File: config.mk
export PLATFORM = asap7
export DESIGN_NAME = stdout_uart_tx_flat
export DESIGN_NICKNAME = d
export VERILOG_FILES = /design/src/rtl/stdout_uart_tx_if.sv /design/src/rtl/stdout_uart_tx.sv /design/src/flat_wrapper.sv
export SDC_FILE = /design/constraint.sdc
export NUM_CORES = 1
export LEC_CHECK = 0
export BUFFER_PORTS_ARGS = -buffer_cell BUFx4_ASAP7_75t_R
export CAP_MARGIN = 20
export CORE_UTILIZATION = 64
export CORNER = BC
export CTS_BUF_LIST = BUFx8_ASAP7_75t_R
export CTS_CLUSTER_DIAMETER = 8
export DETAILED_ROUTE_END_ITERATION = 16
export HOLD_SLACK_MARGIN = 6.0
export PLACE_DENSITY = 0.83
export SYNTH_ARGS = -nofsm -noshare
export SYNTH_HDL_FRONTEND = slang
export SYNTH_SLANG_ARGS = --single-unit
File: constraint.sdc
# times in ps, capacitances in fF
create_clock -name clk -period 300 [get_ports clk]
set_input_delay 15 -clock clk [delete_from_list [all_inputs] [get_ports clk]]
set_output_delay 15 -clock clk [all_outputs]
set_load 0.5 [all_outputs]
File: src/rtl/stdout_uart_tx_if.sv
// Output-byte stream from the processor core into the stdout UART.
// The master drives the byte and its level strobe; the UART is the slave.
interface stdout_uart_tx_if;
    logic [7:0] stdout;
    logic       stdout_en;

    modport master (
        output stdout,
        output stdout_en
    );

    modport slave (
        input stdout,
        input stdout_en
    );
endinterface

File: src/rtl/stdout_uart_tx.sv
// Buffered stdout UART transmitter: strobe-edge capture, byte FIFO, 8N1 serialiser.
// Define UART_PARITY_EN to insert an even-parity bit between data and stop.
module stdout_uart_tx #(
    parameter int CLKS_PER_BIT    = 104,
    parameter int FIFO_DEPTH_LOG2 = 4
) (
    input  logic                     clk,
    input  logic                     reset,
    stdout_uart_tx_if.slave          up,
    output logic                     tx,
    output logic                     busy,
    output logic                     overflow,
    output logic [FIFO_DEPTH_LOG2:0] fifo_count
);

    localparam int DEPTH = 1 << FIFO_DEPTH_LOG2;
    localparam int CW    = $clog2(CLKS_PER_BIT);
    localparam int AW    = FIFO_DEPTH_LOG2;
    localparam int NW    = FIFO_DEPTH_LOG2 + 1;

    localparam logic [CW-1:0] BAUD_LAST = CW'(CLKS_PER_BIT - 1);
    localparam logic [NW-1:0] FULL_CNT  = NW'(DEPTH);

`ifdef UART_PARITY_EN
    typedef enum logic [2:0] {IDLE, START, DATA, PARITY, STOP} state_t;
`else
    typedef enum logic [1:0] {IDLE, START, DATA, STOP} state_t;
`endif

    state_t          state;
    logic [CW-1:0]   baud;
    logic [2:0]      bit_idx;
    logic [7:0]      shift;
    logic            par;
    logic            en_d;
    logic [AW-1:0]   head;
    logic [AW-1:0]   tail;
    logic [NW-1:0]   count;
    logic [NW-1:0]   count_nxt;
    logic [7:0]      mem [DEPTH];
    logic            push;
    logic            pop;
    logic            full;
    logic            wr;
    logic            baud_end;

    assign push     = up.stdout_en & ~en_d;
    assign full     = (count == FULL_CNT);
    assign pop      = (state == IDLE) & (count != '0);
    // When full, a same-cycle pop frees the slot the push lands in.
    assign wr       = push & (~full | pop);
    assign baud_end = (baud == BAUD_LAST);

    assign fifo_count = count;

    always_comb begin
        count_nxt = count;
        unique case ({wr, pop})
            2'b10:   count_nxt = count + 1'b1;
            2'b01:   count_nxt = count - 1'b1;
            default: count_nxt = count;
        endcase
    end

    always_ff @(posedge clk) begin
        if (wr)
            mem[tail] <= up.stdout;
    end

    always_ff @(posedge clk or negedge reset) begin
        if (!reset) begin
            en_d     <= 1'b1;
            head     <= '0;
            tail     <= '0;
            count    <= '0;
            overflow <= 1'b0;
        end else begin
            en_d  <= up.stdout_en;
            count <= count_nxt;
            if (wr)
                tail <= tail + 1'b1;
            if (pop)
                head <= head + 1'b1;
            if (push && !wr)
                overflow <= 1'b1;
        end
    end

    // tx is registered from the current state, so it trails state by a cycle.
    always_ff @(posedge clk or negedge reset) begin
        if (!reset) begin
            state   <= IDLE;
            baud    <= '0;
            bit_idx <= '0;
            shift   <= '0;
            par     <= 1'b0;
            tx      <= 1'b1;
            busy    <= 1'b0;
        end else begin
            busy <= (state != IDLE) | pop | (count_nxt != '0);
            unique case (state)
                IDLE: begin
                    tx <= 1'b1;
                    if (pop) begin
                        shift <= mem[head];
                        par   <= ^mem[head];
                        baud  <= '0;
                        state <= START;
                    end
                end
                START: begin
                    tx <= 1'b0;
                    if (baud_end) begin
                        baud    <= '0;
                        bit_idx <= '0;
                        state   <= DATA;
                    end else begin
                        baud <= baud + 1'b1;
                    end
                end
                DATA: begin
                    tx <= shift[0];
                    if (baud_end) begin
                        baud  <= '0;
                        shift <= shift >> 1;
                        if (bit_idx == 3'd7) begin
`ifdef UART_PARITY_EN
                            state <= PARITY;
`else
                            state <= STOP;
`endif
                        end else begin
                            bit_idx <= bit_idx + 1'b1;
                        end
                    end else begin
                        baud <= baud + 1'b1;
                    end
                end
`ifdef UART_PARITY_EN
                PARITY: begin
                    tx <= par;
                    if (baud_end) begin
                        baud  <= '0;
                        state <= STOP;
                    end else begin
                        baud <= baud + 1'b1;
                    end
                end
`endif
                STOP: begin
                    tx <= 1'b1;
                    if (baud_end) begin
                        baud  <= '0;
                        state <= IDLE;
                    end else begin
                        baud <= baud + 1'b1;
                    end
                end
                default: begin
                    tx    <= 1'b1;
                    state <= IDLE;
                end
            endcase
        end
    end

endmodule

File: src/flat_wrapper.sv
// flat-port wrapper written by rule: the top's interface ports become plain ports
module stdout_uart_tx_flat 
#(
    parameter int CLKS_PER_BIT    = 104,
    parameter int FIFO_DEPTH_LOG2 = 4
)
  (clk, reset, tx, busy, overflow, fifo_count, up_stdout, up_stdout_en);
  stdout_uart_tx_if up_i ();
  input  logic clk;
  input  logic reset;
  output logic tx;
  output logic busy;
  output logic overflow;
  output logic [FIFO_DEPTH_LOG2:0] fifo_count;
  input wire logic [$bits(up_i.stdout)-1:0] up_stdout;
  input wire logic [$bits(up_i.stdout_en)-1:0] up_stdout_en;
  assign up_i.stdout = up_stdout;
  assign up_i.stdout_en = up_stdout_en;
  stdout_uart_tx #(.CLKS_PER_BIT(CLKS_PER_BIT), .FIFO_DEPTH_LOG2(FIFO_DEPTH_LOG2)) u_core (.clk(clk), .reset(reset), .up(up_i), .tx(tx), .busy(busy), .overflow(overflow), .fifo_count(fifo_count));
endmodule
==> results of run 1 <==
synth_stat cells (2+ instances only):
| library cell | n |
|---|---|
| OR2x2 | 8 |
| AND4x1 | 6 |
| AO21x1 | 201 |
| BUFx4f | 8 |
| BUFx6f | 3 |
| NOR2x1 | 133 |
| OAI21x1 | 6 |
| AND3x2 | 2 |
| OR3x1 | 16 |
| AND2x2 | 69 |
| AO221x1 | 7 |
| INVx2 | 3 |
| AND3x1 | 20 |
| AOI21x1 | 7 |
| BUFx2 | 35 |
| AO32x1 | 2 |
| NAND2x1 | 13 |
| AND2x4 | 8 |
| DFFASRHQNx1 | 37 |
| OA21x2 | 10 |
| INVx1 | 30 |
| BUFx3 | 16 |
| AOI211x1 | 8 |
| DFFHQNx1 | 128 |
| FAx1 | 2 |
| AO22x1 | 20 |
| OA211x2 | 13 |
| OR4x1 | 2 |
| XNOR2x2 | 9 |
metal layers:
layer  wire (um)  track usage, %  vias to the layer above  part of all wire [%]
M5            39            2.67                        0                   1.9
M1             -               -                     2833                     -
M7             0               0                        -                     0
M4           225            2.41                       42                    11
M3          1040            22.8                      467                    51
M6             0               0                        0                     0
M2           748            26.1                     3972                    36
worst max-delay path, stage by stage (launching register included):
cell and delay [ps]:
DFFASRHQNx1 56, AND4x2 42, AO21x2 25, NOR2x2 16
FAx1 31, INVx1 15, FAx1 24, NOR2x1 14
AO21x1 19, XNOR2x2 21
power breakdown:
group          internal (uW)  total [uW]  switching (uW)
Combinational            610        1010             399
Clock                    301         631             331
Sequential              1440        1710             266
flip-flops by register name, indices dropped and copies added (netlist names):
name / count
u_core.state: 2
u_core.tail: 4
u_core.bit_idx: 3
u_core.mem: 128
u_core.en_d: 1
u_core.tx: 1
u_core.baud: 7
u_core.head: 4
u_core.shift: 8
u_core.overflow: 1
u_core.busy: 1
u_core.fifo_count: 5
kinds of logic after synthesis:
family          count (synthesis)  synth area share [%]
buf+inv                        95                  6.01
simple gates                  284                  22.9
compound gates                276                  24.0
flops                         165                  45.3
other cells                     1                0.0386
fa+ha+maj                       2                 0.360
xor+xnor                       10                  1.43
worst paths after layout:
| check | startpoint | end | slack [ps] | depth (start not counted) |
|---|---|---|---|---|
| setup / recovery | u_core.fifo_count[3]$_DFF_PN0_ | u_core.fifo_count[3]$_DFF_PN0_ | 21 | 9 |
| min in group asynchronous | reset | u_core.baud[4]$_DFFE_PN0P_ | 12 | 3 |
| setup reg to reg | u_core.fifo_count[3]$_DFF_PN0_ | u_core.fifo_count[3]$_DFF_PN0_ | 21 | 9 |
| hold / removal | up_stdout[5] | u_core.mem[12][5]$_DFFE_PP_ | 7 | 3 |
| hold reg to reg | u_core.shift[0]$_DFFE_PN0P_ | u_core.tx$_DFF_PN1_ | 39 | 1 |
| max in group asynchronous | reset | u_core.en_d$_DFF_PN1_ | 227 | 3 |
area by class of cell:
class                   count  area [sq um]  share of cell area (%)
clock buffers              18          3.15                    2.61
multi-input cells         572          55.1                    45.8
tie cells                  37          1.62                    1.34
clock inverters            14          1.47                    1.22
flip-flops and latches    165          51.4                    42.6
well taps                  96          2.80                    2.32
repair buffers             38          3.44                    2.86
inverters                  33          1.49                    1.23
through the flow:
stage / hold WS (ps) / instances
detailed placement: 23.0 / 927
CTS: 6.21 / 972
global route: 6.46 / 973
floorplan: -10.8 / 869
finish: 7.38 / 973
global placement: 22.8 / 927
cell usage in the layout (no fill, tap or decap), types with 6 or more instances in the layout:
cell / Yosys / layout
AO21x1: 201 / 201
NOR2x1: 133 / 133
DFFHQNx1: 128 / 128
AND2x2: 69 / 69
DFFASRHQNx1: 37 / 37
TIEHIx1: 1 / 37
INVx1: 30 / 31
AND3x1: 20 / 20
AO22x1: 20 / 20
BUFx8: 0 / 18
BUFx4: 0 / 18
OR3x1: 16 / 16
BUFx2: 35 / 14
NAND2x1: 13 / 13
OA211x2: 13 / 13
OA21x2: 10 / 10
XNOR2x2: 9 / 9
OR2x2: 8 / 8
AND2x4: 8 / 8
AOI211x1: 8 / 8
AOI21x1: 7 / 7
AO221x1: 7 / 7
AND4x1: 6 / 6
OAI21x1: 6 / 6
==> results.toml, run 1 <==
[clocking]
clock_path_buffers = 2
cts.sinks = 165
insertion_delay_ps = 49
clock-root-buffer = "BUFx8"
cts_max_level = 4
clkTransAtPathRegs_ps = 15
cts_buffers = 17
post_cts_resized = 0
postCtsSetupRepairBufs = 0
tritoncts = "done"
hold_buffers = 13

[worst_setup_path]
arrival_ps = 317
required_ps = 337
worstSetupEndpointType = "flop"
start_kind = "flop"
worstPathMaxFanout = 7
critPathKind = "reg2reg"

[detailed_routing]
wirelength_um = 2050
dr.pass1.iters = 4
vias = 7314
routed_via_density = 7.52
drc = 0
drt_iter0_markers = 129
wl_per_cell_um = 2.11
antenna_left = 0

[finish]
diodes = 0
final_area_sq_um = 120
drive_above_1_share_pct = 22.6
area_growth_pct = 6.28
postLayoutCoreUtil_pct = 70.2
nets = 877
fill_cells = 848

[synthesis]
netlist_area_sq_um = 113
synthCells = 833
yosys_warnings = 1
avgSynthCellArea_sq_um = 0.136
async_flop_share_pct = 22.4
ys_ff_latch = 165
synth_cell_types = 40
synth_top_area_share_pct = 32.9
synth_area_leaders = "DFFHQNx1 33%, AO21x1 16%, DFFASRHQNx1 12%, NOR2x1 10%, AND2x2 5.3%"
ys_seq_area_share_pct = 45.3
yosys.area.top_type = "DFFHQNx1"
synth_flop_cell = "DFFHQNx1"

[grt]
grt_start_max_net_pins = 42
overflow = 0
grt_pass1_wl_um = 3300
groute.usage.overall_pct = 11.1
grt_pass1_vias = 6728

[power]
powerDensity_nw_per_um2 = 27800
ir_worst_vdd_v = 0.00621
p_total_uw = 3350
p_leak_uw = 0.0706

[floorplan]
die_height_um = 15.3
start_util_pct = 66.1
rows = 48
core-area_sq_um = 171
die_w_um = 15.3
dieArea_sq_um = 234
num_io_pins = 19

[sta]
fin_crit_sh_pct = 93.0
finClkSkew_ps = 4.84
hold_viol_final = 0
setup_ws_ps = 20.9
period_needed_ps = 279
rsz0062_at_grt = "no"
setup_tns_ps = 0
fmax_ghz = 3.58
finalMaxSlewViolations = 0
worst_pin_slew_ps = 138
setup-violations-final = 0
slew_headroom_pct = 56.9

[min_path]
hold_class = "in2reg"

[run_status]
status = "complete, no violations"

[place]
dp_slack_ps = 24.9
placed_area_sq_um = 115
portBuffers = 18
gp_congestion = 0.547
dp_hpwl_um = 1360

[job]
drv_cap = 0
No activity file was read; power rests on OpenSTA's default activity.
==> run 2: changes to the inputs <==
Settings changed: ABC_AREA set to 1, MAX_ROUTING_LAYER set to M5.
==> results.toml, run 2 <==
[floorplan]
start_util_pct = 65.3
dieArea_sq_um = 257
die_height_um = 16.0
die_w_um = 16.0
num_io_pins = 19
rows = 51
core-area_sq_um = 193

[finish]
final_area_sq_um = 137
mostFrequentLayoutCell = "DFFHQNx1"
drive_above_1_share_pct = 24.4
top_register = "u_core.mem"
diodes = 0
final_cell_mix = "128 x DFFHQNx1, 115 x OAI21x1, 112 x NAND2x1"
postLayoutCoreUtil_pct = 71.1
area_growth_pct = 8.88
multi_input_area_sq_um = 66.0
nets = 1009
largestRegisters = "u_core.mem: 128 flops, u_core.shift: 8 flops, u_core.baud: 7 flops"
fill_cells = 979
largest_reg_flops = 128
seq_area_sq_um = 51.4
fin_cells = 1110

[place]
gp_congestion = 0.622
placed_area_sq_um = 129
dp_slack_ps = 35.2
dp.cells = 1054
dp_hpwl_um = 1490
portBuffers = 18

[clocking]
tritoncts = "done"
clock_path_buffers = 2
clock-root-buffer = "BUFx8"
insertion_delay_ps = 50
cts_buffers = 17
post_cts_resized = 0
cts_max_level = 4
cts.sinks = 165
clkTransAtPathRegs_ps = 15

[worst_setup_path]
critPathCapture = "u_core.fifo_count[3]$_DFF_PN0_"
cp_slowest_cell = "DFFASRHQNx1"
worstSetupEndpointType = "flop"
required_ps = 336
worstPathMaxFanout = 6
start_kind = "flop"
critPathLaunch = "u_core.state[1]$_DFFE_PN0P_"
slowest_delay_ps = 51
cp_cell_sequence = "AND2x4 > INVx2 > AOI21x1 > NAND2x1 > INVx2 > FAx1 > INVx1 > FAx1 > INVx1 > NAND3x1 > AOI21x1 > NOR2x1"
arrival_ps = 301
r2r-start = "u_core.state[1]$_DFFE_PN0P_"
rr_worst_depth = 12
r2r_slack_ps = 35
critPathKind = "reg2reg"
r2r-end = "u_core.fifo_count[3]$_DFF_PN0_"

[power]
powerDensity_nw_per_um2 = 23100
clkPwrFrac_pct = 20.5
internal-power_uw = 2120
ir_worst_vdd_v = 0.00769
p_switching_uw = 1040
power_frac_comb_pct = 31.1
p_seq_share_pct = 48.4
swShare_pct = 32.9
p_leak_uw = 0.0802

[sta]
period_needed_ps = 265
finalMaxSlewViolations = 0
setup-violations-final = 0
rsz0062_at_grt = "no"
hold_viol_final = 0
fmax_ghz = 3.77
worst_pin_slew_ps = 130
fin_crit_sh_pct = 88.4
setup_ws_ps = 34.8
finClkSkew_ps = 5.26
slew_headroom_pct = 59.3
setup_tns_ps = 0

[detailed_routing]
wirelength_um = 2250
wl_m2_um = 891
routed_via_density = 7.22
dr.pass1.iters = 4
wl_per_cell_um = 2.03
wl_m4_um = 187
antenna_left = 0
drc = 0
drt_iter0_markers = 129
vias = 8009
routed-wl-m3_um = 1150

[synthesis]
synth_common_cells = "128 x DFFHQNx1, 115 x OAI21x1, 112 x NAND2x1"
avgSynthCellArea_sq_um = 0.134
synth_top_area_share_pct = 29.7
yosys_warnings = 1
synthXorXnorAreaFrac_pct = 1.02
async_flop_share_pct = 22.4
synth_flop_cell = "DFFHQNx1"
synth_comb_area_leader = "compound AO/OA/AOI/OAI gates"
netlist_area_sq_um = 126
synth_cell_types = 31
synth_compound_area_share_pct = 28.4
synthCells = 937
ys_ff_latch = 165
yosys.cell_count.top_type = "DFFHQNx1"
synth_area_leaders = "DFFHQNx1 30%, DFFASRHQNx1 11%, OAI21x1 11%, NAND2x1 7.8%, OA21x2 6.2%"
ys_seq_area_share_pct = 40.8
synth_adder_area_share_pct = 0.325
yosys.area.top_type = "DFFHQNx1"
yosys.area_share.simple_pct = 22.7

[job]
drv_cap = 0

[grt]
grt_pass1_wl_um = 3610
overflow = 0
grt_pass1_vias = 7177
grt_start_max_net_pins = 50
groute.usage.overall_pct = 14.1

[min_path]
hold_class = "in2async"

[run_status]
status = "complete, no violations"
## run 2: cell types whose count changed in the layout (fill, tap and decap cells not counted), moves of 51 or more
cell / before / now
AO21x1: 201 / 79
OAI21x1: 6 / 115
OA21x2: 10 / 77
NAND2x1: 13 / 112
INVx1: 31 / 82
NOR2x1: 133 / 82
## run 2: stage by stage
stage,hold slack (ps),total power (uW)
floorplan,-10.8,2430
global placement,22.2,2510
detailed placement,22.3,2530
CTS,13.1,3160
global route,12.7,3250
finish,11.9,3170
## run 2: worst min-delay path by stage
stage / slack, ps / from / end
6_report: 12 / reset / u_core.baud[5]$_DFFE_PN0P_
5_1_grt: 13 / up_stdout[5] / u_core.mem[14][5]$_DFFE_PP_
4_1_cts: 13 / up_stdout[2] / u_core.mem[2][2]$_DFFE_PP_
3_5_place_dp: 22 / up_stdout_en / u_core.en_d$_DFF_PN1_
3_3_place_gp: 22 / up_stdout_en / u_core.en_d$_DFF_PN1_
2_1_floorplan: -11 / reset / u_core.en_d$_DFF_PN1_
## run 2: final cells by class
class	instances	area share, %
multi-input cells	630	48.2
clock inverters	14	2.11
inverters	85	2.77
tie cells	37	1.18
clock buffers	17	2.17
well taps	102	2.17
flip-flops and latches	165	37.5
repair buffers	60	3.89
## run 2: power groups by stage
stage | combinational, uW | sequential (uW) | clock [uW]
6_report | 984 | 1530 | 650
5_1_grt | 1030 | 1550 | 675
4_1_cts | 982 | 1530 | 651
3_5_place_dp | 970 | 1560 | 0
3_3_place_gp | 959 | 1560 | 0
2_1_floorplan | 898 | 1530 | 0
## run 2: cell families (layout without fill, tap and decap cells)
family / Yosys count / after routing
DFF: 165 / 165
xor gates and xnor gates: 8 / 8
buffers and inverters: 141 / 176
adders and majority gates: 2 / 2
AOI/OAI and AO/OA: 327 / 327
other: 1 / 37
and+or+nand+nor: 293 / 293
## run 2: what timing repair did
item | CTS | global route
hold buffers | 25 | 0
setup buffers | 0 | 0
hold endpoints to repair | 110 | 0
## run 2: per-layer routing
metal	up-vias	track usage, %	share of wire (%)
M1	3139	-	-
M2	4462	26.2	40
M3	382	22.2	51
M4	26	2.51	8.3
M5	0	1.70	1.1
M6	0	-	0
M7	-	-	0
## run 2: worst max-delay path, delay by kind of cell (launching register included)
kind,cells,cell delay (ps)
AND/OR/NAND/NOR,4,67
adder cells (fa/ha/maj),2,49
flip-flops,1,51
AO/OA/AOI/OAI,2,22
buffers and inverters,4,62
==> run 3: changes to the inputs <==
Settings changed: PLACE_DENSITY 0.83 to not set, PLACE_DENSITY_LB_ADDON set to 0.3, TNS_END_PERCENT set to 1.
==> results.toml, run 3 (synthesis results as in run 2) <==
[run_status]
status = "complete, no violations"

[place]
dp_hpwl_um = 1550
portBuffers = 18
gp_congestion = 0.610

[power]
ir_worst_vdd_v = 0.00603
powerDensity_nw_per_um2 = 23200
p_leak_uw = 0.0807

[sta]
whs_ps = 9.96
slew_headroom_pct = 56.0
worst_pin_slew_ps = 141
fmax_ghz = 3.50
hold_viol_final = 0
rsz0062_at_grt = "no"
period_needed_ps = 286
finalMaxSlewViolations = 0
finClkSkew_ps = 4.67
fin_crit_sh_pct = 95.3
setup-violations-final = 0
setup_tns_ps = 0

[floorplan]
dieArea_sq_um = 257
die_w_um = 16.0
die_height_um = 16.0
start_util_pct = 65.3
core-area_sq_um = 193
rows = 51
num_io_pins = 19

[job]
drv_cap = 0

[grt]
grt_pass1_wl_um = 3710
groute.usage.overall_pct = 14.5
grt_pass1_vias = 7432
grt_start_max_net_pins = 65
overflow = 0

[worst_setup_path]
arrival_ps = 320
start_kind = "flop"
required_ps = 334
r2r-start = "u_core.state[1]$_DFFE_PN0P_"
worstPathMaxFanout = 6
worstSetupEndpointType = "flop"
critPathKind = "reg2reg"
critPathLaunch = "u_core.state[1]$_DFFE_PN0P_"

[finish]
postLayoutCoreUtil_pct = 70.6
nets = 1015
top_register = "u_core.mem"
mostFrequentLayoutCell = "DFFHQNx1"
area_growth_pct = 8.07
drive_above_1_share_pct = 25.0
largestRegisters = "u_core.mem: 128 flops, u_core.shift: 8 flops, u_core.baud: 7 flops"
largest_reg_flops = 128
final_cell_mix = "128 x DFFHQNx1, 115 x OAI21x1, 112 x NAND2x1"
diodes = 0

[clocking]
cts.sinks = 165
postCtsSetupRepairBufs = 0
clkTransAtPathRegs_ps = 14
tritoncts = "done"
cts_buffers = 17
clock_path_buffers = 2
clock-root-buffer = "BUFx8"
cts_max_level = 4
insertion_delay_ps = 50

[detailed_routing]
routed_via_density = 7.11
wirelength_um = 2260
dr.pass1.iters = 4
wl_per_cell_um = 2.03
drt_iter0_markers = 146
antenna_left = 0
vias = 7939
drc = 0

[min_path]
hold_class = "in2async"
-- run 3: cell types whose count changed in the layout (fill, tap and decap cells not counted), sizes merged --
| cell | change |
|---|---|
| BUF | +8 |
| CKINVDC | -7 |
| INV | +5 |
-- run 3: final timing paths --
path                                                  end  depth (start not counted)  slack [ps]
max in group asynchronous             u_core.tx$_DFF_PN1_                          3         224
min in group clk               u_core.mem[6][6]$_DFFE_PP_                          4          13
hold / removal                 u_core.tail[2]$_DFFE_PN0P_                          3          10
setup reg to reg           u_core.fifo_count[3]$_DFF_PN0_                         12          14
hold reg to reg               u_core.overflow$_DFFE_PN0P_                          1          39
setup / recovery           u_core.fifo_count[3]$_DFF_PN0_                         12          14
-- run 3: timing repair --
action	CTS	global route
hold buffers	26	0
gates resized for setup	0	0
hold endpoints to repair	110	0
-- run 3: through the flow --
| step | area (sq um) | instances | power (uW) | worst slack [ps] |
|---|---|---|---|---|
| 2_1_floorplan | 127 | 973 | 2430 | 12.1 |
| 3_3_place_gp | 130 | 1059 | 2520 | 22.7 |
| 3_5_place_dp | 130 | 1059 | 2530 | 16.9 |
| 4_1_cts | 136 | 1116 | 3150 | 14.9 |
| 5_1_grt | 136 | 1116 | 3240 | 1.22 |
| 6_report | 136 | 1116 | 3150 | 14.0 |
-- run 3: area by class of cell --
type | instances | area [sq um]
sequential | 165 | 51.4
clock buffer | 19 | 3.32
timing repair buffer | 66 | 5.83
multi-input combinational | 630 | 66.0
fill | 993 | 56.7
tie | 37 | 1.62
clock inverter | 12 | 1.01
tap | 102 | 2.97
inverter | 85 | 3.79
-- run 3: routing by layer --
metal | global-route usage, % | wire, um | vias up | part of all wire [%]
M7 | - | 0 | - | 0
M6 | - | 0 | 0 | 0
M5 | 2.43 | 36 | 0 | 1.6
M4 | 1.88 | 157 | 32 | 6.9
M3 | 23.0 | 1160 | 284 | 51
M2 | 26.5 | 907 | 4472 | 40
M1 | - | - | 3151 | -
-- run 3: where the power goes --
group          internal, uW  switching [uW]  total (uW)
combinational           499             487         986
sequential             1340             199        1540
clock                   308             322         630
total                  2140            1010        3150
-- run 3: worst max-delay path, stage by stage, from the launching register on --
cell	delay, ps
DFFASRHQNx1	50
AND2x4	24
INVx2	12
AOI21x1	11
NAND2x1	27
INVx2	18
FAx1	20
INVx1	19
FAx1	32
INVx1	18
NAND3x1	19
AOI21x1	11
NOR2x1	9
